Note: the PDK is modified. The flow below ran on ASAP7 with modified .lib files, in which the cells' delays, pin capacitances and power were randomly rescaled. The results are therefore not those of the original ASAP7. The other PDK files (.lef, .gds, wire RC) are unchanged.

==> config.mk <==
export PLATFORM = asap7
export DESIGN_NAME = muldiv_unit
export DESIGN_NICKNAME = d
export VERILOG_FILES = /design/src/rtl/muldiv_pkg.sv /design/src/rtl/muldiv_div_core.sv /design/src/rtl/muldiv_unit.sv
export SDC_FILE = /design/constraint.sdc
export NUM_CORES = 1
export LEC_CHECK = 0
export BUFFER_PORTS_ARGS = -buffer_cell BUFx2_ASAP7_75t_R
export CAP_MARGIN = 20
export CORE_MARGIN = 2
export CORE_UTILIZATION = 64
export CORNER = TC
export CTS_BUF_LIST = BUFx16f_ASAP7_75t_R
export CTS_CLUSTER_SIZE = 10
export DETAILED_ROUTE_END_ITERATION = 10
export GPL_TIMING_DRIVEN = 1
export PLACE_DENSITY = 0.84
export SLEW_MARGIN = 20
export SYNTH_ARGS = -nofsm -noshare
export SYNTH_HDL_FRONTEND = slang
export SYNTH_HIERARCHICAL = 1
export SYNTH_MINIMUM_KEEP_SIZE = 0
export SYNTH_SLANG_ARGS = --single-unit
export TC_NLDM_LIB_FILES = /design/modified/asap7sc7p5t_AO_RVT_TT_nldm_211120.lib /design/modified/asap7sc7p5t_INVBUF_RVT_TT_nldm_220122.lib /design/modified/asap7sc7p5t_OA_RVT_TT_nldm_211120.lib /design/modified/asap7sc7p5t_SIMPLE_RVT_TT_nldm_211120.lib /design/modified/asap7sc7p5t_SEQ_RVT_TT_nldm_220123.lib
export TNS_END_PERCENT = 10
==> constraint.sdc <==
# times in ps, capacitances in fF
create_clock -name clk -period 950 [get_ports clk]
set_input_delay 190 -clock clk [delete_from_list [all_inputs] [get_ports clk]]
set_output_delay 190 -clock clk [all_outputs]
set_load 5 [all_outputs]
==> src/rtl/muldiv_pkg.sv <==
// ---------------------------------------------------------------------------
// muldiv_pkg
//   Shared definitions for the iterative multiply/divide unit:
//     - RV32M/RV64M funct3 encodings (F3_MUL .. F3_REMU)
//     - FSM state encoding (S_IDLE, S_CALC, S_DONE)
//     - helpers telling whether an opcode treats rs1 / rs2 as signed
//   No ports (package).
// ---------------------------------------------------------------------------
package muldiv_pkg;

   localparam logic [2:0] F3_MUL    = 3'b000;
   localparam logic [2:0] F3_MULH   = 3'b001;
   localparam logic [2:0] F3_MULHSU = 3'b010;
   localparam logic [2:0] F3_MULHU  = 3'b011;
   localparam logic [2:0] F3_DIV    = 3'b100;
   localparam logic [2:0] F3_DIVU   = 3'b101;
   localparam logic [2:0] F3_REM    = 3'b110;
   localparam logic [2:0] F3_REMU   = 3'b111;

   typedef enum logic [1:0] {
      S_IDLE = 2'd0,
      S_CALC = 2'd1,
      S_DONE = 2'd2
   } state_t;

   // rs1 is interpreted as signed
   function automatic logic f3_a_signed(input logic [2:0] f3);
      return (f3 == F3_MULH) || (f3 == F3_MULHSU) || (f3 == F3_DIV) || (f3 == F3_REM);
   endfunction

   // rs2 is interpreted as signed
   function automatic logic f3_b_signed(input logic [2:0] f3);
      return (f3 == F3_MULH) || (f3 == F3_DIV) || (f3 == F3_REM);
   endfunction

endpackage

==> src/rtl/muldiv_div_core.sv <==
// ---------------------------------------------------------------------------
// muldiv_div_core
//   One combinational restoring-division step on unsigned magnitudes.
//   The partial remainder is shifted left taking in the next dividend bit
//   (MSB of quot_i); if the divisor fits it is subtracted and a 1 enters the
//   quotient, otherwise the shifted remainder is kept and a 0 enters.
//   After XLEN steps starting from rem=0, quot=dividend: quot=quotient,
//   rem=remainder.
// Ports
//   rem_i      in  XLEN  partial remainder
//   quot_i     in  XLEN  dividend bits still to shift in / quotient so far
//   divisor_i  in  XLEN  divisor magnitude
//   rem_o      out XLEN  next partial remainder
//   quot_o     out XLEN  next quotient/dividend shift register
// ---------------------------------------------------------------------------
module muldiv_div_core
   import muldiv_pkg::*;
#(
   parameter int XLEN = 32
) (
   input  logic [XLEN-1:0] rem_i,
   input  logic [XLEN-1:0] quot_i,
   input  logic [XLEN-1:0] divisor_i,
   output logic [XLEN-1:0] rem_o,
   output logic [XLEN-1:0] quot_o
);

   logic [XLEN:0] rem_sh;
   logic [XLEN:0] diff;
   logic          fits;

   always_comb begin
      rem_sh = {rem_i, quot_i[XLEN-1]};
      diff   = rem_sh - {1'b0, divisor_i};
      // rem_i < divisor keeps rem_sh < 2*divisor, so the top bit of the
      // difference is a clean borrow flag.
      fits   = ~diff[XLEN];
      rem_o  = fits ? diff[XLEN-1:0] : rem_sh[XLEN-1:0];
      quot_o = {quot_i[XLEN-2:0], fits};
   end

endmodule

==> src/rtl/muldiv_unit.sv <==
// ---------------------------------------------------------------------------
// muldiv_unit
//   Iterative RV32M/RV64M multiply/divide execute unit. Accepts one op via
//   in_valid/in_ready, computes it over XLEN cycles (one bit per cycle),
//   and returns the result via out_valid/out_ready.
//   Handshake: a transfer happens on a rising edge where valid&ready are
//   both high; out_valid and result stay stable until that transfer.
//   Divide corner cases (divide by zero, MIN_INT/-1) skip CALC entirely.
// Configuration
//   FAST_MUL_EN  defined: multiplies use a single-cycle '*' in CALC.
//                undefined (default): multiplies are iterative shift-add.
// Ports
//   clk        in   1     rising-edge clock
//   reset      in   1     synchronous active-high reset
//   flush      in   1     synchronous abort of any op in flight
//   in_valid   in   1     op_a/op_b/funct3 valid
//   in_ready   out  1     unit can accept (IDLE and not in reset)
//   funct3     in   3     MUL..REMU
//   op_a       in   XLEN  rs1 value
//   op_b       in   XLEN  rs2 value
//   out_valid  out  1     result valid, held until out_ready
//   out_ready  in   1     consumer takes result
//   result     out  XLEN  registered result
//   busy       out  1     FSM not in IDLE
// ---------------------------------------------------------------------------
module muldiv_unit
   import muldiv_pkg::*;
#(
   parameter int XLEN = 32
) (
   input  logic            clk,
   input  logic            reset,
   input  logic            flush,
   input  logic            in_valid,
   output logic            in_ready,
   input  logic [2:0]      funct3,
   input  logic [XLEN-1:0] op_a,
   input  logic [XLEN-1:0] op_b,
   output logic            out_valid,
   input  logic            out_ready,
   output logic [XLEN-1:0] result,
   output logic            busy
);

   localparam int              CNT_W   = $clog2(XLEN) + 1;
   localparam logic [XLEN-1:0] MIN_INT = {1'b1, {(XLEN-1){1'b0}}};

   state_t            state_q, state_d;
   logic [CNT_W-1:0]  cnt_q, cnt_d;
   logic [2:0]        f3_q, f3_d;
   logic              neg_q, neg_d;        // final result needs negation
   logic [XLEN-1:0]   rem_q, rem_d;        // div: remainder / mul: product high
   logic [XLEN-1:0]   quot_q, quot_d;      // div: quotient  / mul: product low
   logic [XLEN-1:0]   opb_q, opb_d;        // div: divisor   / mul: multiplicand
   logic [XLEN-1:0]   result_q, result_d;
   logic              out_valid_q, out_valid_d;

   // ---------------- accept-side decode ----------------
   logic            a_sign, b_sign;
   logic [XLEN-1:0] a_mag, b_mag;
   logic            in_is_div, b_zero, div_ovf, special;
   logic [XLEN-1:0] special_res;
   logic            neg_in;

   always_comb begin
      a_sign    = op_a[XLEN-1] & f3_a_signed(funct3);
      b_sign    = op_b[XLEN-1] & f3_b_signed(funct3);
      a_mag     = a_sign ? -op_a : op_a;
      b_mag     = b_sign ? -op_b : op_b;
      in_is_div = funct3[2];
      // remainder follows the dividend; everything else follows a^b
      neg_in    = (funct3 == F3_REM) ? a_sign : (a_sign ^ b_sign);
      b_zero    = (op_b == '0);
      div_ovf   = ((funct3 == F3_DIV) || (funct3 == F3_REM)) &&
                  (op_a == MIN_INT) && (&op_b);
      special   = in_is_div && (b_zero || div_ovf);
      // funct3[1] selects REM/REMU over DIV/DIVU
      if (b_zero) special_res = funct3[1] ? op_a : '1;
      else        special_res = funct3[1] ? '0   : MIN_INT;
   end

   // ---------------- one iteration step ----------------
   logic            is_div_q;
   logic [XLEN-1:0] div_rem, div_quot;
   logic [XLEN:0]   mul_sum;
   logic [XLEN-1:0] step_hi, step_lo;

   assign is_div_q = f3_q[2];

   muldiv_div_core #(.XLEN(XLEN)) u_div_core (
      .rem_i     (rem_q),
      .quot_i    (quot_q),
      .divisor_i (opb_q),
      .rem_o     (div_rem),
      .quot_o    (div_quot)
   );

   // Shift-add: add multiplicand into the high half when the current
   // multiplier LSB is set, then shift {carry,hi,lo} right by one.
   always_comb begin
      mul_sum = {1'b0, rem_q} + (quot_q[0] ? {1'b0, opb_q} : '0);
      step_hi = is_div_q ? div_rem  : mul_sum[XLEN:1];
      step_lo = is_div_q ? div_quot : {mul_sum[0], quot_q[XLEN-1:1]};
   end

   // ---------------- sign fix-up on the final step ----------------
   logic [2*XLEN-1:0] prod_fix;
   logic [XLEN-1:0]   quot_fix, rem_fix, div_res, mul_res;

   always_comb begin
      prod_fix = neg_q ? -{step_hi, step_lo} : {step_hi, step_lo};
      quot_fix = neg_q ? -step_lo : step_lo;
      rem_fix  = neg_q ? -step_hi : step_hi;
      div_res  = f3_q[1] ? rem_fix : quot_fix;
   end

`ifdef FAST_MUL_EN
   // Raw operands are latched for multiplies; sign-extending them to the
   // product width gives the same low 2*XLEN bits as an XLEN+1 signed multiply.
   logic                     fa_s, fb_s;
   logic signed [2*XLEN-1:0] fast_a, fast_b, fast_prod;

   always_comb begin
      fa_s      = quot_q[XLEN-1] & f3_a_signed(f3_q);
      fb_s      = opb_q[XLEN-1]  & f3_b_signed(f3_q);
      fast_a    = {{XLEN{fa_s}}, quot_q};
      fast_b    = {{XLEN{fb_s}}, opb_q};
      fast_prod = fast_a * fast_b;
      mul_res   = (f3_q == F3_MUL) ? fast_prod[XLEN-1:0] : fast_prod[2*XLEN-1:XLEN];
   end
`else
   always_comb begin
      mul_res = (f3_q == F3_MUL) ? prod_fix[XLEN-1:0] : prod_fix[2*XLEN-1:XLEN];
   end
`endif

   // ---------------- FSM next state ----------------
   logic last_step;

   always_comb begin
`ifdef FAST_MUL_EN
      last_step = !is_div_q || (cnt_q == CNT_W'(XLEN-1));
`else
      last_step = (cnt_q == CNT_W'(XLEN-1));
`endif
   end

   always_comb begin
      state_d     = state_q;
      cnt_d       = cnt_q;
      f3_d        = f3_q;
      neg_d       = neg_q;
      rem_d       = rem_q;
      quot_d      = quot_q;
      opb_d       = opb_q;
      result_d    = result_q;
      out_valid_d = out_valid_q;

      case (state_q)
         S_IDLE: begin
            if (in_valid && in_ready) begin
               f3_d  = funct3;
               neg_d = neg_in;
               cnt_d = '0;
               rem_d = '0;
               if (in_is_div) begin
                  quot_d = a_mag;
                  opb_d  = b_mag;
               end else begin
`ifdef FAST_MUL_EN
                  quot_d = op_a;
                  opb_d  = op_b;
`else
                  quot_d = b_mag;   // multiplier, consumed LSB first
                  opb_d  = a_mag;   // multiplicand
`endif
               end
               if (special) begin
                  result_d    = special_res;
                  out_valid_d = 1'b1;
                  state_d     = S_DONE;
               end else begin
                  state_d     = S_CALC;
               end
            end
         end
         S_CALC: begin
            rem_d  = step_hi;
            quot_d = step_lo;
            cnt_d  = cnt_q + CNT_W'(1);
            if (last_step) begin
               result_d    = is_div_q ? div_res : mul_res;
               out_valid_d = 1'b1;
               cnt_d       = '0;
               state_d     = S_DONE;
            end
         end
         S_DONE: begin
            if (out_ready) begin
               out_valid_d = 1'b0;
               state_d     = S_IDLE;
            end
         end
         default: begin
            state_d     = S_IDLE;
            out_valid_d = 1'b0;
         end
      endcase

      // Abort wins over any accept or completion in the same cycle.
      if (flush) begin
         state_d     = S_IDLE;
         out_valid_d = 1'b0;
         cnt_d       = '0;
         result_d    = result_q;
      end
   end

   always_ff @(posedge clk) begin
      if (reset) begin
         state_q     <= S_IDLE;
         cnt_q       <= '0;
         f3_q        <= '0;
         neg_q       <= 1'b0;
         rem_q       <= '0;
         quot_q      <= '0;
         opb_q       <= '0;
         result_q    <= '0;
         out_valid_q <= 1'b0;
      end else begin
         state_q     <= state_d;
         cnt_q       <= cnt_d;
         f3_q        <= f3_d;
         neg_q       <= neg_d;
         rem_q       <= rem_d;
         quot_q      <= quot_d;
         opb_q       <= opb_d;
         result_q    <= result_d;
         out_valid_q <= out_valid_d;
      end
   end

   assign in_ready  = (state_q == S_IDLE) && !reset;
   assign busy      = (state_q != S_IDLE);
   assign out_valid = out_valid_q;
   assign result    = result_q;

endmodule

==> asap7_excerpts/config.mk <==
# Some lines of asap7/config.mk
# A value set with ?= is a default, which the design's own settings replace.
export DONT_USE_CELLS          = *x1p*_ASAP7* *xp*_ASAP7*
export DONT_USE_CELLS          += SDF* ICG*
export MIN_ROUTING_LAYER       ?= M2
export MIN_CLK_ROUTING_LAYER   ?= M4
export MAX_ROUTING_LAYER       ?= M7
==> asap7_excerpts/tech.lef <==
# Some lines of asap7/lef/asap7_tech_1x_201209.lef
LAYER M2
  TYPE ROUTING ;
  DIRECTION HORIZONTAL ;
  WIDTH 0.018 ;
  PITCH 0.045 0.036 ;
END M2
LAYER M3
  TYPE ROUTING ;
  DIRECTION VERTICAL ;
  PITCH 0.036 ;
  WIDTH 0.018 ;
END M3
LAYER M4
  TYPE ROUTING ;
  DIRECTION HORIZONTAL ;
  PITCH 0.048 ;
  WIDTH 0.024 ;
END M4
LAYER M5
  TYPE ROUTING ;
  DIRECTION VERTICAL ;
  PITCH 0.048 ;
  WIDTH 0.024 ;
END M5
LAYER M6
  TYPE ROUTING ;
  DIRECTION HORIZONTAL ;
  PITCH 0.064 ;
  WIDTH 0.032 ;
END M6
LAYER M7
  TYPE ROUTING ;
  DIRECTION VERTICAL ;
  PITCH 0.064 ;
  WIDTH 0.032 ;
  TYPE ROUTING ;
  DIRECTION VERTICAL ;
END M7
# Some lines of asap7/lef/asap7sc7p5t_28_R_1x_220121a.lef
SITE asap7sc7p5t
  CLASS CORE ;
  SIZE 0.054 BY 0.270 ;
END asap7sc7p5t
==> asap7_excerpts/setRC.tcl <==
# Some lines of asap7/setRC.tcl
# Resistance in kohm and capacitance in fF, per um of wire. Final timing uses extracted values instead.
set_layer_rc -layer M2 -resistance 4.62311E-02 -capacitance 1.84542E-01
set_layer_rc -layer M3 -resistance 3.63251E-02 -capacitance 1.53955E-01
set_layer_rc -layer M4 -resistance 2.03083E-02 -capacitance 1.89434E-01
set_layer_rc -layer M5 -resistance 1.93005E-02 -capacitance 1.71593E-01
set_layer_rc -layer M6 -resistance 1.18619E-02 -capacitance 1.76146E-01
set_layer_rc -layer M7 -resistance 1.25311E-02 -capacitance 1.47030E-01
set_wire_rc -signal -resistance 3.23151E-02 -capacitance 1.73323E-01
set_wire_rc -clock -resistance 5.13971E-02 -capacitance 1.44549E-01
==> asap7_excerpts/modified/cells.lib <==
/* modified .lib (not the original values) */
/* An excerpt, not the whole library; the values are the modified ones that the flow read. Cells:
   for some kinds of gate, the type with the most instances after synthesis (run 1). It also covers
   part of the worst setup path after synthesis (run 1). Some of that path's arcs have their delay
   table, with only the index points near the path's slews and loads. Of an arc's conditions, only
   those that set its delay on the path are kept. The other tables are samples, cut to their first
   index points. All files have the units and conditions of the first. Everything else is left out.
   */
/* /design/modified/asap7sc7p5t_AO_RVT_TT_nldm_211120.lib (modified) */
library (asap7sc7p5t_AO_RVT_TT_nldm_211120) {
  delay_model : table_lookup;
  capacitive_load_unit (1,ff);
  leakage_power_unit : "1pW";
  time_unit : "1ps";
  voltage_unit : "1V";
  input_threshold_pct_fall : 50;
  input_threshold_pct_rise : 50;
  nom_voltage : 0.7;
  output_threshold_pct_fall : 50;
  output_threshold_pct_rise : 50;
  slew_lower_threshold_pct_fall : 10;
  slew_lower_threshold_pct_rise : 10;
  slew_upper_threshold_pct_fall : 90;
  slew_upper_threshold_pct_rise : 90;
  lu_table_template (delay_template_7x7_x1) {
    variable_1 : input_net_transition;
    variable_2 : total_output_net_capacitance;
  }
  cell (AO21x1_ASAP7_75t_R) {
    area : 0.08748;
    leakage_power () {
      value : 64.3065;
    }
    pin (Y) {
      direction : output;
      function : "(A1 * A2) + (B)";
      timing () {
        related_pin : "A1";
        timing_sense : positive_unate;
        timing_type : combinational;
        cell_rise (delay_template_7x7_x1) {
          index_1 ("10, 20");
          index_2 ("2.88, 5.76");
          values ( \
            "23.1578, 32.9465", \
            "24.9171, 34.7094" \
          );
        }
      }
    }
    pin (A1) {
      direction : input;
      capacitance : 0.683911;
    }
    pin (A2) {
      direction : input;
      capacitance : 0.701125;
    }
    pin (B) {
      direction : input;
      capacitance : 0.702007;
    }
  }
}
/* /design/modified/asap7sc7p5t_INVBUF_RVT_TT_nldm_220122.lib (modified) */
library (asap7sc7p5t_INVBUF_RVT_TT_nldm_211120) {
  lu_table_template (delay_template_7x7_x1) {
    variable_1 : input_net_transition;
    variable_2 : total_output_net_capacitance;
  }
  cell (BUFx2_ASAP7_75t_R) {
    area : 0.0729;
    leakage_power () {
      value : 73.67;
    }
    pin (Y) {
      direction : output;
      function : "A";
    }
    pin (A) {
      direction : input;
      capacitance : 0.721277;
    }
  }
  cell (BUFx3_ASAP7_75t_R) {
    area : 0.08748;
    pin (Y) {
      direction : output;
      function : "A";
      timing () {
        related_pin : "A";
        timing_sense : positive_unate;
        timing_type : combinational;
        cell_fall (delay_template_7x7_x1) {
          index_1 ("5, 10, 20");
          index_2 ("2.88, 5.76, 11.52");
          values ( \
            "17.7347, 21.2679, 27.5189", \
            "19.3324, 22.8642, 29.1364", \
            "22.7822, 26.2944, 32.4075" \
          );
        }
      }
    }
    pin (A) {
      direction : input;
      capacitance : 0.849947;
    }
  }
  cell (INVx1_ASAP7_75t_R) {
    area : 0.04374;
    leakage_power () {
      value : 47.0661;
    }
    pin (Y) {
      direction : output;
      function : "!A";
      timing () {
        related_pin : "A";
        timing_sense : negative_unate;
        timing_type : combinational;
        cell_rise (delay_template_7x7_x1) {
          index_1 ("10, 20, 40");
          index_2 ("5.76, 11.52, 23.04");
          values ( \
            "25.2894, 45.2685, 85.1611", \
            "28.5626, 48.4368, 88.4453", \
            "35.1665, 55.0114, 94.8622" \
          );
        }
      }
    }
    pin (A) {
      direction : input;
      capacitance : 0.644725;
    }
  }
}
/* /design/modified/asap7sc7p5t_OA_RVT_TT_nldm_211120.lib (modified) */
library (asap7sc7p5t_OA_RVT_TT_nldm_211120) {
  lu_table_template (delay_template_7x7_x1) {
    variable_1 : input_net_transition;
    variable_2 : total_output_net_capacitance;
  }
  cell (OA211x2_ASAP7_75t_R) {
    area : 0.11664;
    pin (Y) {
      direction : output;
      function : "(A1 * B * C) + (A2 * B * C)";
      timing () {
        related_pin : "A2";
        timing_sense : positive_unate;
        timing_type : combinational;
        cell_fall (delay_template_7x7_x1) {
          index_1 ("5, 10");
          index_2 ("1.44, 2.88, 5.76");
          values ( \
            "36.9226, 41.568, 49.0067", \
            "38.4778, 43.1094, 50.5331" \
          );
        }
      }
    }
    pin (A1) {
      direction : input;
      capacitance : 0.649162;
    }
    pin (A2) {
      direction : input;
      capacitance : 0.687488;
    }
    pin (B) {
      direction : input;
      capacitance : 0.52377;
    }
    pin (C) {
      direction : input;
      capacitance : 0.537924;
    }
  }
  cell (OA21x2_ASAP7_75t_R) {
    area : 0.10206;
    leakage_power () {
      value : 97.8021;
    }
    pin (Y) {
      direction : output;
      function : "(A1 * B) + (A2 * B)";
    }
    pin (A1) {
      direction : input;
      capacitance : 0.73773;
    }
    pin (A2) {
      direction : input;
      capacitance : 0.777905;
    }
    pin (B) {
      direction : input;
      capacitance : 0.76163;
    }
  }
}
/* /design/modified/asap7sc7p5t_SIMPLE_RVT_TT_nldm_211120.lib (modified) */
library (asap7sc7p5t_SIMPLE_RVT_TT_nldm_211120) {
  lu_table_template (delay_template_7x7_x1) {
    variable_1 : input_net_transition;
    variable_2 : total_output_net_capacitance;
  }
  power_lut_template (power_template_7x7_x1) {
    variable_1 : input_transition_time;
    variable_2 : total_output_net_capacitance;
  }
  cell (AND2x2_ASAP7_75t_R) {
    area : 0.08748;
    leakage_power () {
      value : 65.9058;
    }
    pin (Y) {
      direction : output;
      function : "(A * B)";
    }
    pin (A) {
      direction : input;
      capacitance : 0.66699;
    }
    pin (B) {
      direction : input;
      capacitance : 0.726324;
    }
  }
  cell (AND4x2_ASAP7_75t_R) {
    area : 0.11664;
    pin (Y) {
      direction : output;
      function : "(A * B * C * D)";
      timing () {
        related_pin : "C";
        timing_sense : positive_unate;
        timing_type : combinational;
        cell_rise (delay_template_7x7_x1) {
          index_1 ("5, 10, 20");
          index_2 ("5.76, 11.52");
          values ( \
            "52.576, 66.9172", \
            "53.7494, 68.0892", \
            "55.7937, 70.1198" \
          );
        }
      }
    }
    pin (A) {
      direction : input;
      capacitance : 0.819861;
    }
    pin (B) {
      direction : input;
      capacitance : 0.760594;
    }
    pin (C) {
      direction : input;
      capacitance : 0.757183;
    }
    pin (D) {
      direction : input;
      capacitance : 0.780826;
    }
  }
  cell (MAJx2_ASAP7_75t_R) {
    area : 0.13122;
    leakage_power () {
      value : 186.809;
    }
    pin (Y) {
      direction : output;
      function : "(A * B) + (A * C) + (B * C)";
      timing () {
        related_pin : "A";
        timing_sense : positive_unate;
        timing_type : combinational;
        cell_rise (delay_template_7x7_x1) {
          index_1 ("5, 10, 20");
          index_2 ("1.44, 2.88");
          values ( \
            "16.5729, 19.5138", \
            "17.7011, 20.6361", \
            "20.1749, 23.0984" \
          );
        }
      }
    }
    pin (A) {
      direction : input;
      capacitance : 0.621523;
    }
    pin (B) {
      direction : input;
      capacitance : 1.17282;
    }
    pin (C) {
      direction : input;
      capacitance : 0.99737;
    }
  }
  cell (NAND2x1_ASAP7_75t_R) {
    area : 0.08748;
    leakage_power () {
      value : 51.0919;
    }
    pin (Y) {
      direction : output;
      function : "(!A) + (!B)";
      timing () {
        related_pin : "A";
        timing_sense : negative_unate;
        timing_type : combinational;
        cell_rise (delay_template_7x7_x1) {
          index_1 ("5, 10");
          index_2 ("0.72, 1.44");
          values ( \
            "6.95266, 8.93867", \
            "8.10197, 10.1532" \
          );
        }
      }
      internal_power () {
        related_pin : "B";
        rise_power (power_template_7x7_x1) {
          index_1 ("5, 10");
          index_2 ("0.72, 1.44, 2.88");
          values ( \
            "0.283087, 0.294348, 0.303468", \
            "0.27195, 0.280773, 0.290978" \
          );
        }
      }
    }
    pin (A) {
      direction : input;
      capacitance : 1.39616;
    }
    pin (B) {
      direction : input;
      capacitance : 1.39637;
    }
  }
  cell (NOR2x1_ASAP7_75t_R) {
    area : 0.08748;
    leakage_power () {
      value : 50.8789;
    }
    pin (Y) {
      direction : output;
      function : "(!A * !B)";
      timing () {
        related_pin : "A";
        timing_sense : negative_unate;
        timing_type : combinational;
        cell_rise (delay_template_7x7_x1) {
          index_1 ("5, 10");
          index_2 ("0.72, 1.44");
          values ( \
            "10.2557, 13.356", \
            "11.9173, 15.042" \
          );
        }
      }
    }
    pin (A) {
      direction : input;
      capacitance : 1.38188;
    }
    pin (B) {
      direction : input;
      capacitance : 1.40371;
    }
  }
  cell (OR3x1_ASAP7_75t_R) {
    area : 0.08748;
    leakage_power () {
      value : 84.9564;
    }
    pin (Y) {
      direction : output;
      function : "(A) + (B) + (C)";
      timing () {
        related_pin : "B";
        timing_sense : positive_unate;
        timing_type : combinational;
        cell_fall (delay_template_7x7_x1) {
          index_1 ("10, 20");
          index_2 ("0.72, 1.44");
          values ( \
            "19.428, 21.8662", \
            "21.0569, 23.4962" \
          );
        }
      }
    }
    pin (A) {
      direction : input;
      capacitance : 0.810367;
    }
    pin (B) {
      direction : input;
      capacitance : 0.757695;
    }
    pin (C) {
      direction : input;
      capacitance : 0.758087;
    }
  }
  cell (XNOR2x2_ASAP7_75t_R) {
    area : 0.16038;
    leakage_power () {
      value : 106.442;
    }
    pin (Y) {
      direction : output;
      function : "(A * B) + (!A * !B)";
      timing () {
        related_pin : "B";
        timing_sense : negative_unate;
        timing_type : combinational;
        when : "!A";
        cell_fall (delay_template_7x7_x1) {
          index_1 ("10, 20");
          index_2 ("1.44, 2.88");
          values ( \
            "28.4905, 31.3869", \
            "30.5906, 33.5064" \
          );
        }
      }
      internal_power () {
        related_pin : "B";
        when : "!A";
        rise_power (power_template_7x7_x1) {
          index_1 ("5, 10");
          index_2 ("1.44, 2.88, 5.76");
          values ( \
            "0.656186, 0.666689, 0.67701", \
            "0.650881, 0.660948, 0.670891" \
          );
        }
      }
    }
    pin (A) {
      direction : input;
      capacitance : 1.35199;
    }
    pin (B) {
      direction : input;
      capacitance : 1.30708;
    }
  }
}
/* /design/modified/asap7sc7p5t_SEQ_RVT_TT_nldm_220123.lib (modified) */
library (asap7sc7p5t_SEQ_RVT_TT_nldm_220123) {
  lu_table_template (delay_template_7x7) {
    variable_1 : input_net_transition;
    variable_2 : total_output_net_capacitance;
  }
  power_lut_template (passive_power_template_7x1) {
    variable_1 : input_transition_time;
  }
  cell (DFFHQNx1_ASAP7_75t_R) {
    area : 0.2916;
    leakage_power () {
      value : 110.274;
    }
    pin (QN) {
      direction : output;
      function : "IQN";
      timing () {
        related_pin : "CLK";
        timing_sense : non_unate;
        timing_type : rising_edge;
        cell_fall (delay_template_7x7) {
          index_1 ("5, 10, 20");
          index_2 ("0.72, 1.44");
          values ( \
            "29.9617, 33.4152", \
            "31.1093, 34.5619", \
            "33.2684, 36.722" \
          );
        }
      }
    }
    pin (CLK) {
      direction : input;
      capacitance : 0.674125;
      internal_power () {
        when : "(!D * !QN)";
        fall_power (passive_power_template_7x1) {
          index_1 ("5, 10, 20");
          values ( \
            "1.09029, 1.08377, 1.07256" \
          );
        }
      }
    }
    pin (D) {
      direction : input;
      capacitance : 0.793527;
    }
    ff (IQN,IQNN) {
      clocked_on : "CLK";
      next_state : "!D";
    }
  }
}
Results with the modified .lib:
# --- Word-level counts from Yosys, hierarchy flattened ---
# Cells that the tools add are included.
op_classes:
  addsub: 8
  n_mul: 0
  n_div: 0
  order_cmp: 0
  eq_ne: 12
  shift: 0
  muxes: 39
  bitwise: 5
  n_reduce_logical: 25
ops:
  columns: ["operator", "n"]
  rows:
  - ["two-way mux 32 bit", 21]
  - ["case mux 32 bit (2 select lines)", 3]
  - ["negator 32 bit", 4]
  - ["two-way mux 64 bit", 1]
  - ["negator 64 bit", 1]
  - ["adder 32 x 32 -> 33 bit", 1]
  - ["subtractor 33 x 32 -> 33 bit", 1]
  - ["equality test 32 bit (second input constant)", 1]
  - ["zero test 32 bit", 1]
  - ["AND reduction 32 bit", 1]
  - ["two-way mux 6 bit", 2]
  - ["case mux 6 bit (2 select lines)", 1]
  - ["two-way mux 2 bit", 4]
  - ["inequality test 2 bit (second input constant)", 4]
  - ["logical OR 1 bit", 7]
  - ["adder 6 x 1 -> 6 bit (second input constant)", 1]
  - ["equality test 3 bit (second input constant)", 2]
  - ["equality test 6 x 5 -> 1 bit (second input constant)", 1]
  - ["case mux 2 bit (3 select lines)", 1]
  - ["logical AND 1 bit", 5]
  - ["two-way mux 1 bit", 5]
  - ["AND reduction 5 bit", 1]
  - ["AND reduction 2 bit", 2]
  - ["AND reduction 4 bit", 1]
  - ["14 further kinds", 17]
totals:
  regBits: 141
  latchBits: 0
  ram_bits: 0
  mem_bits_ro: 0
  out_inout_bits: 35
  mem_count: 0

# --- Longest topological paths before layout ---
# Gate-level depths: netlist (run 1).
logic_depth:
  depth_word: 9
  depth_mapped: 26

# --- Cells and area by module ---
# The synthesis (run 1) kept the hierarchy.
by_module_without_submodules:
  columns: ["mod", "instances", "cells_each", "area_per_inst_um2"]
  rows:
  - ["muldiv_unit", 1, 2381, 278.114]
  - ["muldiv_div_core", 1, 485, 52.896]

# --- Least setup slack after synthesis (run 1) ---
# Ideal clock, no wire load.
synth_timing:
  path_kind: "flip-flop to flip-flop"
  from: "register rem_q[5]"
  to: "register result_q[13], in the netlist result[13]"
  setup_ps: 5.0
  arrival_time_ps: 858.9
  required_ps: 945.0
  slack_ps: 86.1
  stages_incl_launch_ff: 26
  period_less_slack_ps: 863.9
  path_cell_list: "DFFHQNx1 -> BUFx3 -> INVx1 -> XNOR2x2 -> AND4x1 -> OA211x2 -> OR3x1 -> AO21x2 -> AND4x2 -> OAI21x1 -> BUFx6f -> AND2x2 -> BUFx2 -> INVx1 -> AO32x1 -> AND5x1 -> AND5x1 -> AND2x2 -> AO21x1 -> OA21x2 -> OA211x2 -> XNOR2x2 -> OA211x2 -> OA21x2 -> OR3x1 -> OA211x2"
synth_between:
  elab_chain_len: 9
synth_lines:
  columns: ["element", "line", "text"]
  rows:
  - ["start: declaration", "muldiv_unit.sv:52", "logic [XLEN-1:0] rem_q, rem_d;"]
  - ["start signal: assignment", "muldiv_unit.sv:235", "rem_q <= rem_d;"]
  - ["subtractor 33 x 32 -> 33 bit (*)", "muldiv_div_core.sv:34", "diff = rem_sh - {1'b0, divisor_i};"]
  - ["inverter 1 bit (*)", "muldiv_div_core.sv:37", "fits = ~diff[XLEN];"]
  - ["named net u_div_core.fits", "muldiv_div_core.sv:30", "logic fits;"]
  - ["two-way mux 32 bit (*)", "muldiv_unit.sv:103", "step_lo = is_div_q ? div_quot : {mul_sum[0], quot_q[XLEN-1:1]};"]
  - ["negator 64 bit or negator 32 bit (tied branches)", "muldiv_unit.sv:111, muldiv_unit.sv:112", null]
  - ["two-way mux 64 bit or two-way mux 32 bit (tied branches)", "muldiv_unit.sv:111, muldiv_unit.sv:112", null]
  - ["two-way mux 32 bit, on equally long branches", "muldiv_unit.sv:133, muldiv_unit.sv:114", null]
  - ["two-way mux 32 bit (*)", "muldiv_unit.sv:192", "result_d = is_div_q ? div_res : mul_res;"]
  - ["two-way mux 32 bit (*)", "muldiv_unit.sv:191", "if (last_step) begin"]
  - ["case mux 32 bit (2 select lines) (*)", "muldiv_unit.sv:159", "case (state_q)"]
  - ["end signal: assignment", "muldiv_unit.sv:238", "result_q <= result_d;"]
  - ["end: declaration", "muldiv_unit.sv:55", "logic [XLEN-1:0] result_q, result_d;"]
# Mark *: on every way through the listed nets, which the timed path passes. The rest lies on a longest branch. The select of a mux whose other input is x is not followed.
# A chain may end at the register's enable or synchronous reset.

# --- Final worst setup path (run 1) ---
layout_timing:
  from: "register opb_q[5]"
  to: "register result_q[14], in the netlist result[14]"
layout_between:
  elab_chain_len: 9
layout_lines:
  columns: ["element", "line", "text"]
  rows:
  - ["start: declaration", "muldiv_unit.sv:54", "logic [XLEN-1:0] opb_q, opb_d;"]
  - ["start signal: assignment", "muldiv_unit.sv:237", "opb_q <= opb_d;"]
  - ["subtractor 33 x 32 -> 33 bit (*)", "muldiv_div_core.sv:34", null]
  - ["inverter 1 bit (*)", "muldiv_div_core.sv:37", null]
  - ["named net div_quot[0]", "muldiv_unit.sv:84", "logic [XLEN-1:0] div_rem, div_quot;"]
  - ["two-way mux 32 bit (*)", "muldiv_unit.sv:103", null]
  - ["negator 64 bit or negator 32 bit (tied branches)", "muldiv_unit.sv:111, muldiv_unit.sv:112", null]
  - ["two-way mux 64 bit or two-way mux 32 bit (tied branches)", "muldiv_unit.sv:111, muldiv_unit.sv:112", null]
  - ["two-way mux 32 bit, on equally long branches", "muldiv_unit.sv:133, muldiv_unit.sv:114", null]
  - ["two-way mux 32 bit (*)", "muldiv_unit.sv:192", null]
  - ["two-way mux 32 bit (*)", "muldiv_unit.sv:191", null]
  - ["case mux 32 bit (2 select lines) (*)", "muldiv_unit.sv:159", null]
# Marked as above.

# --- Use of the excerpt's cells after synthesis (run 1) ---
synth_cell_usage:
  columns: ["cell_type", "n", "area_um2"]
  rows:
  - ["NAND2x1", 225, 19.683]
  - ["INVx1", 224, 9.798]
  - ["AO21x1", 223, 19.508]
  - ["XNOR2x2", 204, 32.718]
  - ["BUFx2", 193, 14.070]
  - ["AND2x2", 188, 16.446]
  - ["OA21x2", 165, 16.840]
  - ["OA211x2", 153, 17.846]
  - ["DFFHQNx1", 141, 41.116]
  - ["OR3x1", 121, 10.585]
  - ["NOR2x1", 107, 9.360]
  - ["MAJx2", 30, 3.937]
  - ["BUFx3", 27, 2.362]
  - ["AND4x2", 8, 0.933]
  - ["types not in the excerpt (39)", 857, 115.809]
  - ["total", 2866, 331.010]

# --- Cell delays on the worst setup path before layout (run 1) ---
# Ideal clock, no wire load.
synth_launch:
  path_kind: "flip-flop to flip-flop"
  launch_clock_arrival_ps: 0.0
synth_arcs:
  columns: ["cell_type", "arc", "edge_in_out", "input_slew_ps", "output_load_fF", "cell_delay_ps"]
  rows:
  - ["DFFHQNx1", "CLK to QN", "rise to fall", 0.0, 0.85, 29.4]
  - ["BUFx3", "A to Y", "fall to fall", 13.1, 9.65, 28.1]
  - ["INVx1", "A to Y", "fall to rise", 24.4, 11.91, 51.2]
  - ["XNOR2x2", "B to Y", "rise to rise", 93.4, 4.16, 39.9]
  - ["AND4x1", "A to Y", "rise to rise", 20.6, 0.54, 32.2]
  - ["OA211x2", "C to Y", "rise to rise", 14.4, 0.74, 31.7]
  - ["OR3x1", "B to Y", "rise to rise", 13.3, 2.16, 15.3]
  - ["AO21x2", "A1 to Y", "rise to rise", 15.0, 4.07, 24.5]
  - ["AND4x2", "C to Y", "rise to rise", 19.6, 6.40, 57.3]
  - ["OAI21x1", "A1 to Y", "rise to fall", 42.4, 2.14, 22.2]
  - ["BUFx6f", "A to Y", "fall to fall", 33.6, 7.24, 26.9]
  - ["AND2x2", "A to Y", "fall to fall", 12.8, 1.42, 25.0]
  - ["(+2 left out)", null, null, null, null, null]
  - ["AO32x1", "B1 to Y", "rise to rise", 12.7, 2.06, 27.2]
  - ["AND5x1", "C to Y", "rise to rise", 21.1, 2.82, 55.3]
  - ["AND5x1", "C to Y", "rise to rise", 37.8, 5.74, 71.7]
  - ["AND2x2", "A to Y", "rise to rise", 64.9, 1.37, 33.3]
  - ["AO21x1", "A1 to Y", "rise to rise", 14.1, 5.65, 33.3]
  - ["OA21x2", "B to Y", "rise to rise", 44.9, 2.56, 38.5]
  - ["OA211x2", "B to Y", "rise to rise", 20.6, 1.31, 35.5]
  - ["XNOR2x2", "B to Y", "rise to fall", 16.5, 0.69, 28.3]
  - ["OA211x2", "A2 to Y", "fall to fall", 7.6, 0.74, 35.5]
  - ["OA21x2", "A1 to Y", "fall to fall", 15.4, 0.76, 29.1]
  - ["OR3x1", "B to Y", "fall to fall", 10.6, 0.52, 18.8]
  - ["OA211x2", "B to Y", "fall to fall", 7.4, 0.79, 39.9]
synth_path_end:
  arrival_time_ps: 858.9
  required_ps: 945.0
  slack_ps: 86.1

Results with the modified .lib:
==> summary.md, run 1 <==
| Metric | Value |
|---|---|
| Register area share after synthesis | 0.1242 |
| Synth area leader | DFFHQNx1 |
| Top fanout value on the critical path | 12 |
| Drt wl/cell | 3.272 um |
| Tot GR Track Use | 0.1574 |
| FMAX | 1079 MHz |
| Setup crit end | result[14] |
| # IOs | 107 |
| Post-DP HPWL | 7477 um |
| Drt total wl | 9763 um |
| Reg clk slew, reported paths | 15 ps |
| Crit path largest cell delay | 81 ps |
| Average cell area after synthesis | 0.1155 sq um |
| Pwr/cell area | 3335 mW/mm^2 |
| Port Buffers | 106 |
| Static leakage | 183.5 nW |
| GRT overflow | 0 |
| MaxCap Viol Count | 0 |
| DRT Pass-1 Iters | 6 |
| Crit path cell chain | INVx1 -> XNOR2x2 -> AND4x1 -> OA211x2 -> OR3x1 -> AO21x2 -> AND4x2 -> OR3x1 -> AND2x2 -> INVx1 -> AO32x1 -> AND5x1 -> AND5x1 -> AND4x1 -> AO31x2 -> BUFx3 -> OA21x2 -> XNOR2x2 -> OA211x2 -> OR4x1 -> OA211x2 |
| # rows | 83 |
| Setup crit end kind | flop |
| DRT iter0 DRCs | 961 |
| Clk sink count | 141 |
| CTS Root Cell | BUFx16f |
| Slew @ Worst Pin | 257.5 ps |
| Worst Skew | 8.620 ps |
| CTS Buf Count | 17 |
| Area Growth Syn to Fin | 2.568% |
| R2R Path Start | opb_q[5] |
| WP data arrival | 985 ps |
| Synthesized Nets | 2940 |
| Tcrit/Tclk final | 0.9752 |
| Fill count | 2504 |
| Number of hold buffers added after CTS | 0 |
| Max VDD drop | 1.792 mV |
| Status | complete, no violations |
| Crit-path most repeated cell | OA211x2 |
| Fraction of layout cells with a size suffix above 1 | 0.4155 |
| Post-synth ARST share | 0 |
| CTS max path bufs | 2 |
| Final worst slack | 23.52 ps |
| Slew headroom | 0.1954 |
| Crit path required time | 1008 ps |
| Netlist cell types | 53 |
| H-Tree Depth | 4 |
| CTS resizes | 0 |
| Post-route DRC | 0 |
| Post-Syn Area | 331.0 sq um |
| Worst Setup Slack post-DPL | 60.57 ps |
| Starting Density | 0.6513 |
| Largest net degree at the start of global routing | 120 |
| Final net count | 2879 |
| Detail-routed via count per cell | 9.737 |
| YS warnings | 33 |
| Final setup vio count | 0 |
| Core area | 508.3 sq um |
| Max Transition Viols Final | 0 |
| Crit-path slowest cell | AND5x1 |
| Startpoint types | flop |
| CP Class | flop to flop |
| Die Ht | 26.74 um |
| Die area | 715.1 sq um |
| Synthesized flop and latch total | 141 |
| Hold Violations, Final | 0 |
| Final setup TNS | 0 ps |
| DIE WIDTH | 26.74 um |
| Via Count | 29056 |
| Yosys top cell area share | 0.1242 |
| R2r worst-path depth | 21 |
| Top_reg_cell synth | DFFHQNx1 |
| First-pass GRT wire length | 14120 um |
| HP Class | flop to flop |
| GPL Wtd Cong | 0.6662 |
| Skew-Pair Late Insertion Delay | 70 ps |
| Post-CTS Setup Bufs | 0 |
| Ant. Diodes | 0 |
| Final Critical Period | 926.5 ps |
| Post-Synthesis Cells | 2866 |
| Worst Hold Depth | 1 |
| RSZ-0062 raised after global routing | no |
| Crit path from | opb_q[5] |
| Vias in the first global route | 24538 |
| Final core occ | 0.6680 |
| Hold slack | 41.14 ps |
| Post-route ant nets | 0 |
| Flop2flop setup slack | 24 ps |
| RR Endpoint | result[14] |
| CTS tree | done |
| Synth top area cells | DFFHQNx1 12%, XNOR2x2 9.9%, NAND2x1 5.9%, AO21x1 5.9%, OA211x2 5.4% |
## critical path, delay by kind of cell, from the launching register on
family / cells / cell delay [ps]
buffers and inverters: 3 / 90
DFF: 1 / 61
AOI/OAI and AO/OA: 7 / 262
xor gates and xnor gates: 2 / 71
and+or+nand+nor: 9 / 416
## kinds of logic after synthesis
group / after synthesis / synth area share
xor+xnor: 277 / 0.1351
fa+ha+maj: 32 / 0.01313
buf+inv: 458 / 0.08620
simple gates: 1023 / 0.2900
compound gates: 935 / 0.3513
flops: 141 / 0.1242
## cells in the mapped netlist (15+ instances only)
| cell type | instances |
|---|---|
| NAND2x1 | 225 |
| INVx1 | 224 |
| AO21x1 | 223 |
| XNOR2x2 | 204 |
| BUFx2 | 193 |
| AND2x2 | 188 |
| OA21x2 | 165 |
| OA211x2 | 153 |
| DFFHQNx1 | 141 |
| AND3x1 | 132 |
| OR3x1 | 121 |
| NOR2x1 | 107 |
| OR2x2 | 64 |
| OAI21x1 | 55 |
| AND4x1 | 53 |
| AO32x1 | 53 |
| XOR2x2 | 52 |
| AOI211x1 | 48 |
| AO31x2 | 45 |
| AOI21x1 | 42 |
| AO221x1 | 36 |
| MAJx2 | 30 |
| OR4x1 | 30 |
| BUFx3 | 27 |
| OA31x2 | 24 |
| OAI22x1 | 23 |
| AND5x1 | 22 |
| XNOR2x1 | 21 |
| AO22x1 | 19 |
| NOR3x1 | 19 |
| OR5x1 | 19 |
| NAND3x1 | 16 |
| AOI221x1 | 15 |
## power breakdown
part / internal, mW / total [mW] / switching, mW
sequential: 0.358 / 0.379 / 0.0216
combinational: 0.228 / 0.470 / 0.241
clock: 0.157 / 0.283 / 0.126
total: 0.743 / 1.13 / 0.389
## worst min-delay path by stage
| stage | end | slack, ps | start |
|---|---|---|---|
| finish | out_valid | 41 | out_valid |
| global route | out_valid | 44 | out_valid |
| CTS | out_valid | 41 | out_valid |
| floorplan | out_valid | 40 | out_valid |
| global placement | out_valid | 41 | out_valid |
| detailed placement | out_valid | 41 | out_valid |
## cells in the final DEF (no fill, tap or decap), drive strengths merged, types with 64 or more instances in the layout
master  count
AND2      191
BUF       172
OR3       121
OA211     153
XNOR2     225
AO21      225
NAND2     225
AND3      137
DFFHQN    141
OA21      165
NOR2      116
OR2        64
INV       232
## routing by layer
layer	track usage	routed length [um]	vias to the layer above
M7	0	0	-
M6	0	19	0
M5	0.04172	398	16
M4	0.06897	1700	343
M3	0.3153	4666	3045
M2	0.3403	2978	15528
M1	-	-	10124
## layout make-up
type / count / area, sq um / area share
timing repair buffer: 153 / 13.50 / 0.03977
multi-input combinational: 2267 / 261.4 / 0.7699
inverter: 225 / 9.914 / 0.02920
sequential: 141 / 41.17 / 0.1213
clock inverter: 13 / 2.610 / 0.007687
tap: 166 / 4.841 / 0.01426
clock buffer: 19 / 6.094 / 0.01795
## flip-flops by register name, indices dropped and copies added, names as in the netlist
name,cells
state_q,2
cnt_q,6
out_valid,1
neg_q,1
quot_q,32
opb_q,32
result,32
rem_q,32
f3_q,3
## per-stage QoR
step / cells / total power, mW / area [sq um]
final: 2984 / 1.132 / 339.5
after floorplan: 2866 / 0.8070 / 331.0
after CTS: 2981 / 1.121 / 338.2
after detailed placement: 2949 / 0.8479 / 329.5
after global placement: 2948 / 0.8427 / 329.1
after global routing: 2984 / 1.145 / 339.5
(Power assumes the default switching activity.)
==> run 2, diff against run 1 <==
--- a/config.mk
+++ b/config.mk
@@ -5,16 +5,16 @@
 export SDC_FILE = /design/constraint.sdc
 export NUM_CORES = 1
 export LEC_CHECK = 0
-export BUFFER_PORTS_ARGS = -buffer_cell BUFx2_ASAP7_75t_R
+export BUFFER_PORTS_ARGS = -buffer_cell BUFx4_ASAP7_75t_R
 export CAP_MARGIN = 20
 export CORE_MARGIN = 2
-export CORE_UTILIZATION = 64
+export CORE_UTILIZATION = 53
 export CORNER = TC
 export CTS_BUF_LIST = BUFx16f_ASAP7_75t_R
 export CTS_CLUSTER_SIZE = 10
 export DETAILED_ROUTE_END_ITERATION = 10
 export GPL_TIMING_DRIVEN = 1
-export PLACE_DENSITY = 0.84
+export PLACE_DENSITY = 0.72
 export SLEW_MARGIN = 20
 export SYNTH_ARGS = -nofsm -noshare
 export SYNTH_HDL_FRONTEND = slang
Results with the modified .lib:
==> run 2 against run 1 <==
  * Sequential power is essentially flat
  * Core utilization fell by 11 points
  * First-iteration DRC count decreased by 14%
  * Critical path depth increased by 1
  * Clock-buffer cell count rose by 2
  * Combinational power increased by 1%
  * Flip-flop and latch count stayed put
  * Hold slack gained 1.4 ps
  * Critical endpoint is now result[4]
  * Highest routed layer unchanged
==> summary.md, run 2 (same netlist as run 1, synthesis figures left out) <==
| Metric | Value |
|---|---|
| Ant. Diodes | 0 (unchanged) |
| Hold Path Origin | out_valid |
| RR Endpoint | result[4] |
| Top fanout value on the critical path | 19 (+7) |
| Final Critical Period | 916.8 ps (-9.631 ps) |
| First-pass GRT wire length | 14530 um (+2.9%) |
| Post-route DRC | 0 (unchanged) |
| GPL Wtd Cong | 0.6624 (-0.57%) |
| Worst Hold Depth | 1 (unchanged) |
| Die area | 840.4 sq um (+18%) |
| Tcrit/Tclk final | 0.9651 (-0.01014) |
| WP data arrival | 973 ps (-12 ps) |
| Crit path cell chain | INVx1 -> XNOR2x2 -> AND4x1 -> OA211x2 -> OR3x1 -> AO21x2 -> AND4x2 -> OR3x1 -> AND2x2 -> INVx1 -> AO32x1 -> AND5x1 -> AND5x1 -> AND4x1 -> AO31x2 -> AND2x2 -> XNOR2x2 -> AO32x1 -> NAND2x1 -> OA21x2 -> OA211x2 -> OA21x2 |
| Core area | 611.6 sq um (+20%) |
| CP Class | flop to flop |
| HP Class | flop to flop |
| Multi-input gate area | 261.4 sq um (unchanged) |
| CTS tree | done |
| Crit path buf inv count | 2 (-1) |
| Tot GR Track Use | 0.1391 (-0.01837) |
| DRT iter0 DRCs | 827 (-14%) |
| Slew headroom | 0.2017 (+0.006233) |
| Setup crit end kind | flop |
| Register area | 41.19 sq um (about the same) |
| Vias in the first global route | 24111 (-1.7%) |
| Most common cell after layout, fill and taps aside | NAND2x1 |
| MaxCap Viol Count | 0 (unchanged) |
| Drt total wl | 10140 um (+3.8%) |
| Crit path required time | 1006 ps (-3 ps) |
| Startpoint types | flop |
| Final core occ | 0.5611 (-0.1069) |
| Max VDD drop | 2.673 mV (+49%) |
| Starting Density | 0.5412 (-0.1101) |
| Detail-routed via count per cell | 9.557 (-1.9%) |
| Clk sink count | 141 (unchanged) |
| Final setup vio count | 0 (unchanged) |
| R2R Path Start | opb_q[5] |
| Post-route ant nets | 0 (unchanged) |
| Area Growth Syn to Fin | 3.678% |
| # IOs | 107 (unchanged) |
| Via Count | 28699 (-1.2%) |
| CTS max path bufs | 2 (unchanged) |
| CTS Buf Count | 17 (unchanged) |
| Final setup TNS | 0 ps (unchanged) |
| Fraction of layout cells with a size suffix above 1 | 0.4162 (+0.0006215) |
| CTS resizes | 0 (unchanged) |
| Drt wl/cell | 3.376 um (+3.2%) |
| H-Tree Depth | 4 (unchanged) |
| Worst hold endpoint | out_valid |
| Crit-path slowest cell | AND5x1 |
| Fill count | 3154 (+26%) |
| Die Ht | 28.99 um (+8.4%) |
| Largest net degree at the start of global routing | 77 (-36%) |
| Crit path largest cell delay | 79 ps (-2 ps) |
| Skew-Pair Late Insertion Delay | 69 ps (about the same) |
| Max Transition Viols Final | 0 (unchanged) |
| Flop2flop setup slack | 33 ps (+10 ps) |
| DIE WIDTH | 28.99 um (+8.4%) |
| Non-Filler Instances | 3003 (+0.64%) |
| Slew @ Worst Pin | 255.5 ps (-1.995 ps) |
| Final net count | 2882 (+0.10%) |
| CP top delay family | simple AND/OR/NAND/NOR gates |
| RSZ-0062 raised after global routing | no |
| FMAX | 1091 MHz (+1.1%) |
| Worst Skew | 8.881 ps (+0.2603 ps) |
| Post-DP HPWL | 7965 um (+6.5%) |
| Post-CTS Setup Bufs | 0 (unchanged) |
| DRT Pass-1 Iters | 5 (-1) |
| Placed Cells | 2966 (+0.58%) |
| CTS Root Cell | BUFx16f |
| Pwr/cell area | 3334 mW/mm^2 (about the same) |
| # rows | 91 (+9.6%) |
| Most frequent cells in the layout | 225 x NAND2x1, 224 x INVx1, 222 x AO21x1, 204 x XNOR2x2, 188 x AND2x2 |
| Static leakage | 187.4 nW (+2.1%) |
| Status | complete, no violations |
| R2r worst-path depth | 22 (+4.8%) |
| Number of hold buffers added after CTS | 0 (unchanged) |
| Hold Violations, Final | 0 (unchanged) |
| GRT overflow | 0 (unchanged) |
| Reg clk slew, reported paths | 16 ps (about the same) |
| Port Buffers | 106 (unchanged) |
## run 2: changes by cell type in the layout (fill, tap and decap cells not counted), moves of 3 or more
cell	change
BUFx16f	+3
BUFx2	-105
BUFx4	+105
INVx2	+3
INVx4	-3
## run 2: metal layers
metal  wire (um)  track usage
M2          3330       0.3105
M7             0            0
M3          4811       0.2770
M5           363      0.03132
M6             5            0
M4          1626      0.05767
## run 2: worst reg2reg max path: stages (launching register included)
cell and delay (ps):
DFFHQNx1 60, INVx1 37, XNOR2x2 42, AND4x1 24
OA211x2 46, OR3x1 27, AO21x2 32, AND4x2 38
OR3x1 48, AND2x2 49, INVx1 15, AO32x1 29
AND5x1 57, AND5x1 79, AND4x1 69, AO31x2 60
AND2x2 42, XNOR2x2 28, AO32x1 28, NAND2x1 9
OA21x2 29, OA211x2 30, OA21x2 28
## run 2: power breakdown
part	switching, mW	internal, mW
registers	0.0224	0.358
logic	0.243	0.232
clock network	0.120	0.168
## run 2: worst max path at each step
| stage | slack, ps | start | end | cells past startpoint |
|---|---|---|---|---|
| 2_1_floorplan | 86 | rem_q[5] | result[13] | 25 |
| 3_3_place_gp | 55 | opb_q[5] | result[4] | 22 |
| 3_5_place_dp | 49 | opb_q[5] | result[4] | 22 |
| 4_1_cts | 56 | opb_q[5] | result[13] | 22 |
| 5_1_grt | 20 | opb_q[5] | result[4] | 22 |
| 6_report | 33 | opb_q[5] | result[4] | 22 |
## run 2: cell type report
cell class | instances | share of cell area
flip-flops and latches | 141 | 0.1200
clock buffers | 21 | 0.01963
clock inverters | 11 | 0.005863
multi-input cells | 2267 | 0.7616
inverters | 225 | 0.02889
repair buffers | 156 | 0.04852
well taps | 182 | 0.01546
## run 2: metrics by stage
stage	hold slack, ps	total power [mW]	cell area [sq um]	setup slack [ps]
floorplan	39.77	0.8070	331.0	86.06
global placement	42.12	0.8505	332.5	55.42
detailed placement	41.51	0.8555	333.2	49.35
CTS	41.96	1.134	342.0	56.25
global route	42.91	1.159	343.2	19.76
finish	42.53	1.144	343.2	33.15
==> run 3, diff against run 2 <==
--- a/config.mk
+++ b/config.mk
@@ -15,6 +15,7 @@
 export DETAILED_ROUTE_END_ITERATION = 10
 export GPL_TIMING_DRIVEN = 1
 export PLACE_DENSITY = 0.72
+export RECOVER_POWER = 50
 export SLEW_MARGIN = 20
 export SYNTH_ARGS = -nofsm -noshare
 export SYNTH_HDL_FRONTEND = slang
Results with the modified .lib:
==> run 3 against run 2 <==
  * The flow now finishes with violations (slew limit)
  * Clock-buffer cell count unchanged
  * Sequential share of layout area about the same
  * Final cell count unchanged
  * Critical path depth unchanged
  * Clock power about the same
  * Non-clock buffer count unchanged
  * Setup slack worse by 3.1 ps
==> summary.md, run 3 (same netlist as run 1, synthesis figures left out) <==
| Metric | Value |
|---|---|
| Drt wl/cell | 3.378 um (about the same) |
| Final Critical Period | 919.9 ps (+3.078 ps) |
| Crit path buf inv count | 2 (unchanged) |
| Multi-input gate area | 261.4 sq um (unchanged) |
| Register area | 41.19 sq um (unchanged) |
| R2r worst-path depth | 22 (unchanged) |
| Port Buffers | 106 (unchanged) |
| Die area | 840.4 sq um (unchanged) |
| Clk network pwr share | 0.253 (about the same) |
| Crit path from | opb_q[5] |
| Drt total wl | 10140 um (about the same) |
| Non-Filler Instances | 3003 (unchanged) |
| Max VDD drop | 2.672 mV (about the same) |
| Slew headroom | -0.1933 (-0.3950) |
| Die Ht | 28.99 um (unchanged) |
| Register share of total power | 0.333 (about the same) |
| Setup crit end | result[4] |
| Fraction of layout cells with a size suffix above 1 | 0.4162 (unchanged) |
| Final net count | 2882 (unchanged) |
| Flop2flop setup slack | 30 ps (-3 ps) |
| Crit-path slowest cell | AND5x1 |
| Pint | 0.7576 mW (-0.14%) |
| WP data arrival | 976 ps (+3 ps) |
| Number of hold buffers added after CTS | 0 (unchanged) |
| # rows | 91 (unchanged) |
| Setup crit end kind | flop |
| Post-route DRC | 0 (unchanged) |
| Comb power frac | 0.415 (about the same) |
| CTS Root Cell | BUFx16f |
| R2R Path Start | opb_q[5] |
| Final setup vio count | 0 (unchanged) |
| Placed Cells | 2966 (unchanged) |
| Starting Density | 0.5412 (unchanged) |
| # IOs | 107 (unchanged) |
| CTS resizes | 0 (unchanged) |
| Final setup TNS | 0 ps (unchanged) |
| Ant. Diodes | 0 (unchanged) |
| Crit path largest cell delay | 79 ps (about the same) |
| CP top delay family | simple AND/OR/NAND/NOR gates |
| Most common cell after layout, fill and taps aside | NAND2x1 |
| Largest net degree at the start of global routing | 77 (unchanged) |
| Static leakage | 186.5 nW (-0.51%) |
| DRT Pass-1 Iters | 7 (+2) |
| Failing checks | slew limit |
| Tcrit/Tclk final | 0.9683 (+0.003239) |
| Crit path cell chain | INVx1 -> XNOR2x2 -> AND4x1 -> OA211x2 -> OR3x1 -> AO21x2 -> AND4x2 -> OR3x1 -> AND2x2 -> INVx1 -> AO32x1 -> AND5x1 -> AND5x1 -> AND4x1 -> AO31x2 -> AND2x2 -> XNOR2x2 -> AO32x1 -> NAND2x1 -> OA21x2 -> OA211x2 -> OA21x2 |
| Hold Violations, Final | 0 (unchanged) |
| Crit path required time | 1006 ps (about the same) |
| Tot GR Track Use | 0.1391 (unchanged) |
| FMAX | 1087 MHz (-0.33%) |
| DIE WIDTH | 28.99 um (unchanged) |
| Vias in the first global route | 24111 (unchanged) |
| RSZ-0062 raised after global routing | no |
| Pwr/cell area | 3339 mW/mm^2 (+0.15%) |
| CTS max path bufs | 2 (unchanged) |
| Area Growth Syn to Fin | 3.436% |
| CTS tree | done |
| Post-CTS Setup Bufs | 0 (unchanged) |
| Switching Share | 0.3372 (+0.0003706) |
| P_sw | 0.3855 mW (about the same) |
| Via Count | 28668 (-0.11%) |
| Worst Skew | 8.703 ps (-0.1781 ps) |
| HP Class | flop to flop |
| RR Endpoint | result[4] |
| H-Tree Depth | 4 (unchanged) |
| Slew @ Worst Pin | 381.9 ps (+126.4 ps) |
| CP Class | flop to flop |
| Status | finished, violations left |
| Post-DP HPWL | 7965 um (unchanged) |
| Detail-routed via count per cell | 9.546 (-0.11%) |
| Max Transition Viols Final | 69 (+69) |
| GRT overflow | 0 (unchanged) |
| Post-route ant nets | 0 (unchanged) |
| Fill count | 3160 (+0.19%) |
| Top fanout value on the critical path | 19 (unchanged) |
| Cell count along the critical path | 22 (unchanged) |
| Clk sink count | 141 (unchanged) |
| Skew-Pair Late Insertion Delay | 70 ps (about the same) |
| DRT iter0 DRCs | 822 (-0.60%) |
| Startpoint types | flop |
| First-pass GRT wire length | 14530 um (unchanged) |
| MaxCap Viol Count | 0 (unchanged) |
| Reg clk slew, reported paths | 16 ps (about the same) |
| Core area | 611.6 sq um (unchanged) |
| GPL Wtd Cong | 0.6624 (unchanged) |
| Most frequent cells in the layout | 225 x NAND2x1, 224 x INVx1, 222 x AO21x1, 204 x XNOR2x2, 188 x AND2x2 |
| CTS Buf Count | 17 (unchanged) |
[run 3: changes by cell type in the layout (fill, tap and decap cells not counted)]
| cell | previous run | this run |
|---|---|---|
| BUFx16f | 22 | 21 |
| BUFx6f | 6 | 5 |
| BUFx4 | 106 | 104 |
| BUFx24 | 2 | 1 |
| BUFx2 | 0 | 9 |
| BUFx3 | 40 | 36 |
[run 3: layer usage]
layer | track usage | up-vias | routed length, um
M6 | 0 | 0 | 2
M7 | 0 | - | 0
M2 | 0.3105 | 15664 | 3386
M3 | 0.2770 | 2599 | 4840
M1 | - | 10126 | -
M4 | 0.05767 | 275 | 1560
M5 | 0.03132 | 4 | 354
[run 3: final cells by class]
cell class              instances  area share
flip-flops and latches        141      0.1203
inverters                     225     0.02896
clock buffers                  21     0.01967
well taps                     182     0.01550
clock inverters                11    0.005877
multi-input cells            2267      0.7634
repair buffers                156     0.04629
[run 3: worst min-delay path by stage]
| stage | from | end | slack (ps) | cells after the start |
|---|---|---|---|---|
| 5_1_grt | out_valid | out_valid | 43 | 1 |
| 3_5_place_dp | out_valid | out_valid | 42 | 1 |
| 2_1_floorplan | out_valid | out_valid | 40 | 1 |
| 4_1_cts | out_valid | out_valid | 42 | 1 |
| 6_report | out_valid | out_valid | 43 | 1 |
| 3_3_place_gp | out_valid | out_valid | 42 | 1 |
[run 3: through the flow]
stage / setup WS [ps] / area (sq um) / power (mW) / hold WS, ps / util
floorplan: 86.06 / 331.0 / 0.8070 / 39.77 / -
global placement: 55.42 / 332.5 / 0.8505 / 42.12 / 0.5437
detailed placement: 49.35 / 333.2 / 0.8555 / 41.51 / 0.5448
CTS: 56.25 / 342.0 / 1.134 / 41.96 / 0.5591
global route: 19.76 / 342.4 / 1.158 / 42.91 / 0.5598
finish: 30.07 / 342.4 / 1.143 / 42.62 / 0.5598
[run 3: worst reg2reg max path, delay by kind of cell, from the launching register on]
kind / cells / stage delay (ps)
and+or+nand+nor: 10 / 446
AOI/OAI and AO/OA: 8 / 281
xor gates and xnor gates: 2 / 70
DFF: 1 / 60
buffers and inverters: 2 / 51
[run 3: power by group through the flow]
stage / registers [mW] / clock network [mW] / logic (mW)
3_5_place_dp: 0.390 / 0 / 0.466
3_3_place_gp: 0.392 / 0 / 0.459
6_report: 0.380 / 0.289 / 0.474
4_1_cts: 0.380 / 0.288 / 0.466
2_1_floorplan: 0.375 / 0 / 0.432
5_1_grt: 0.381 / 0.293 / 0.483
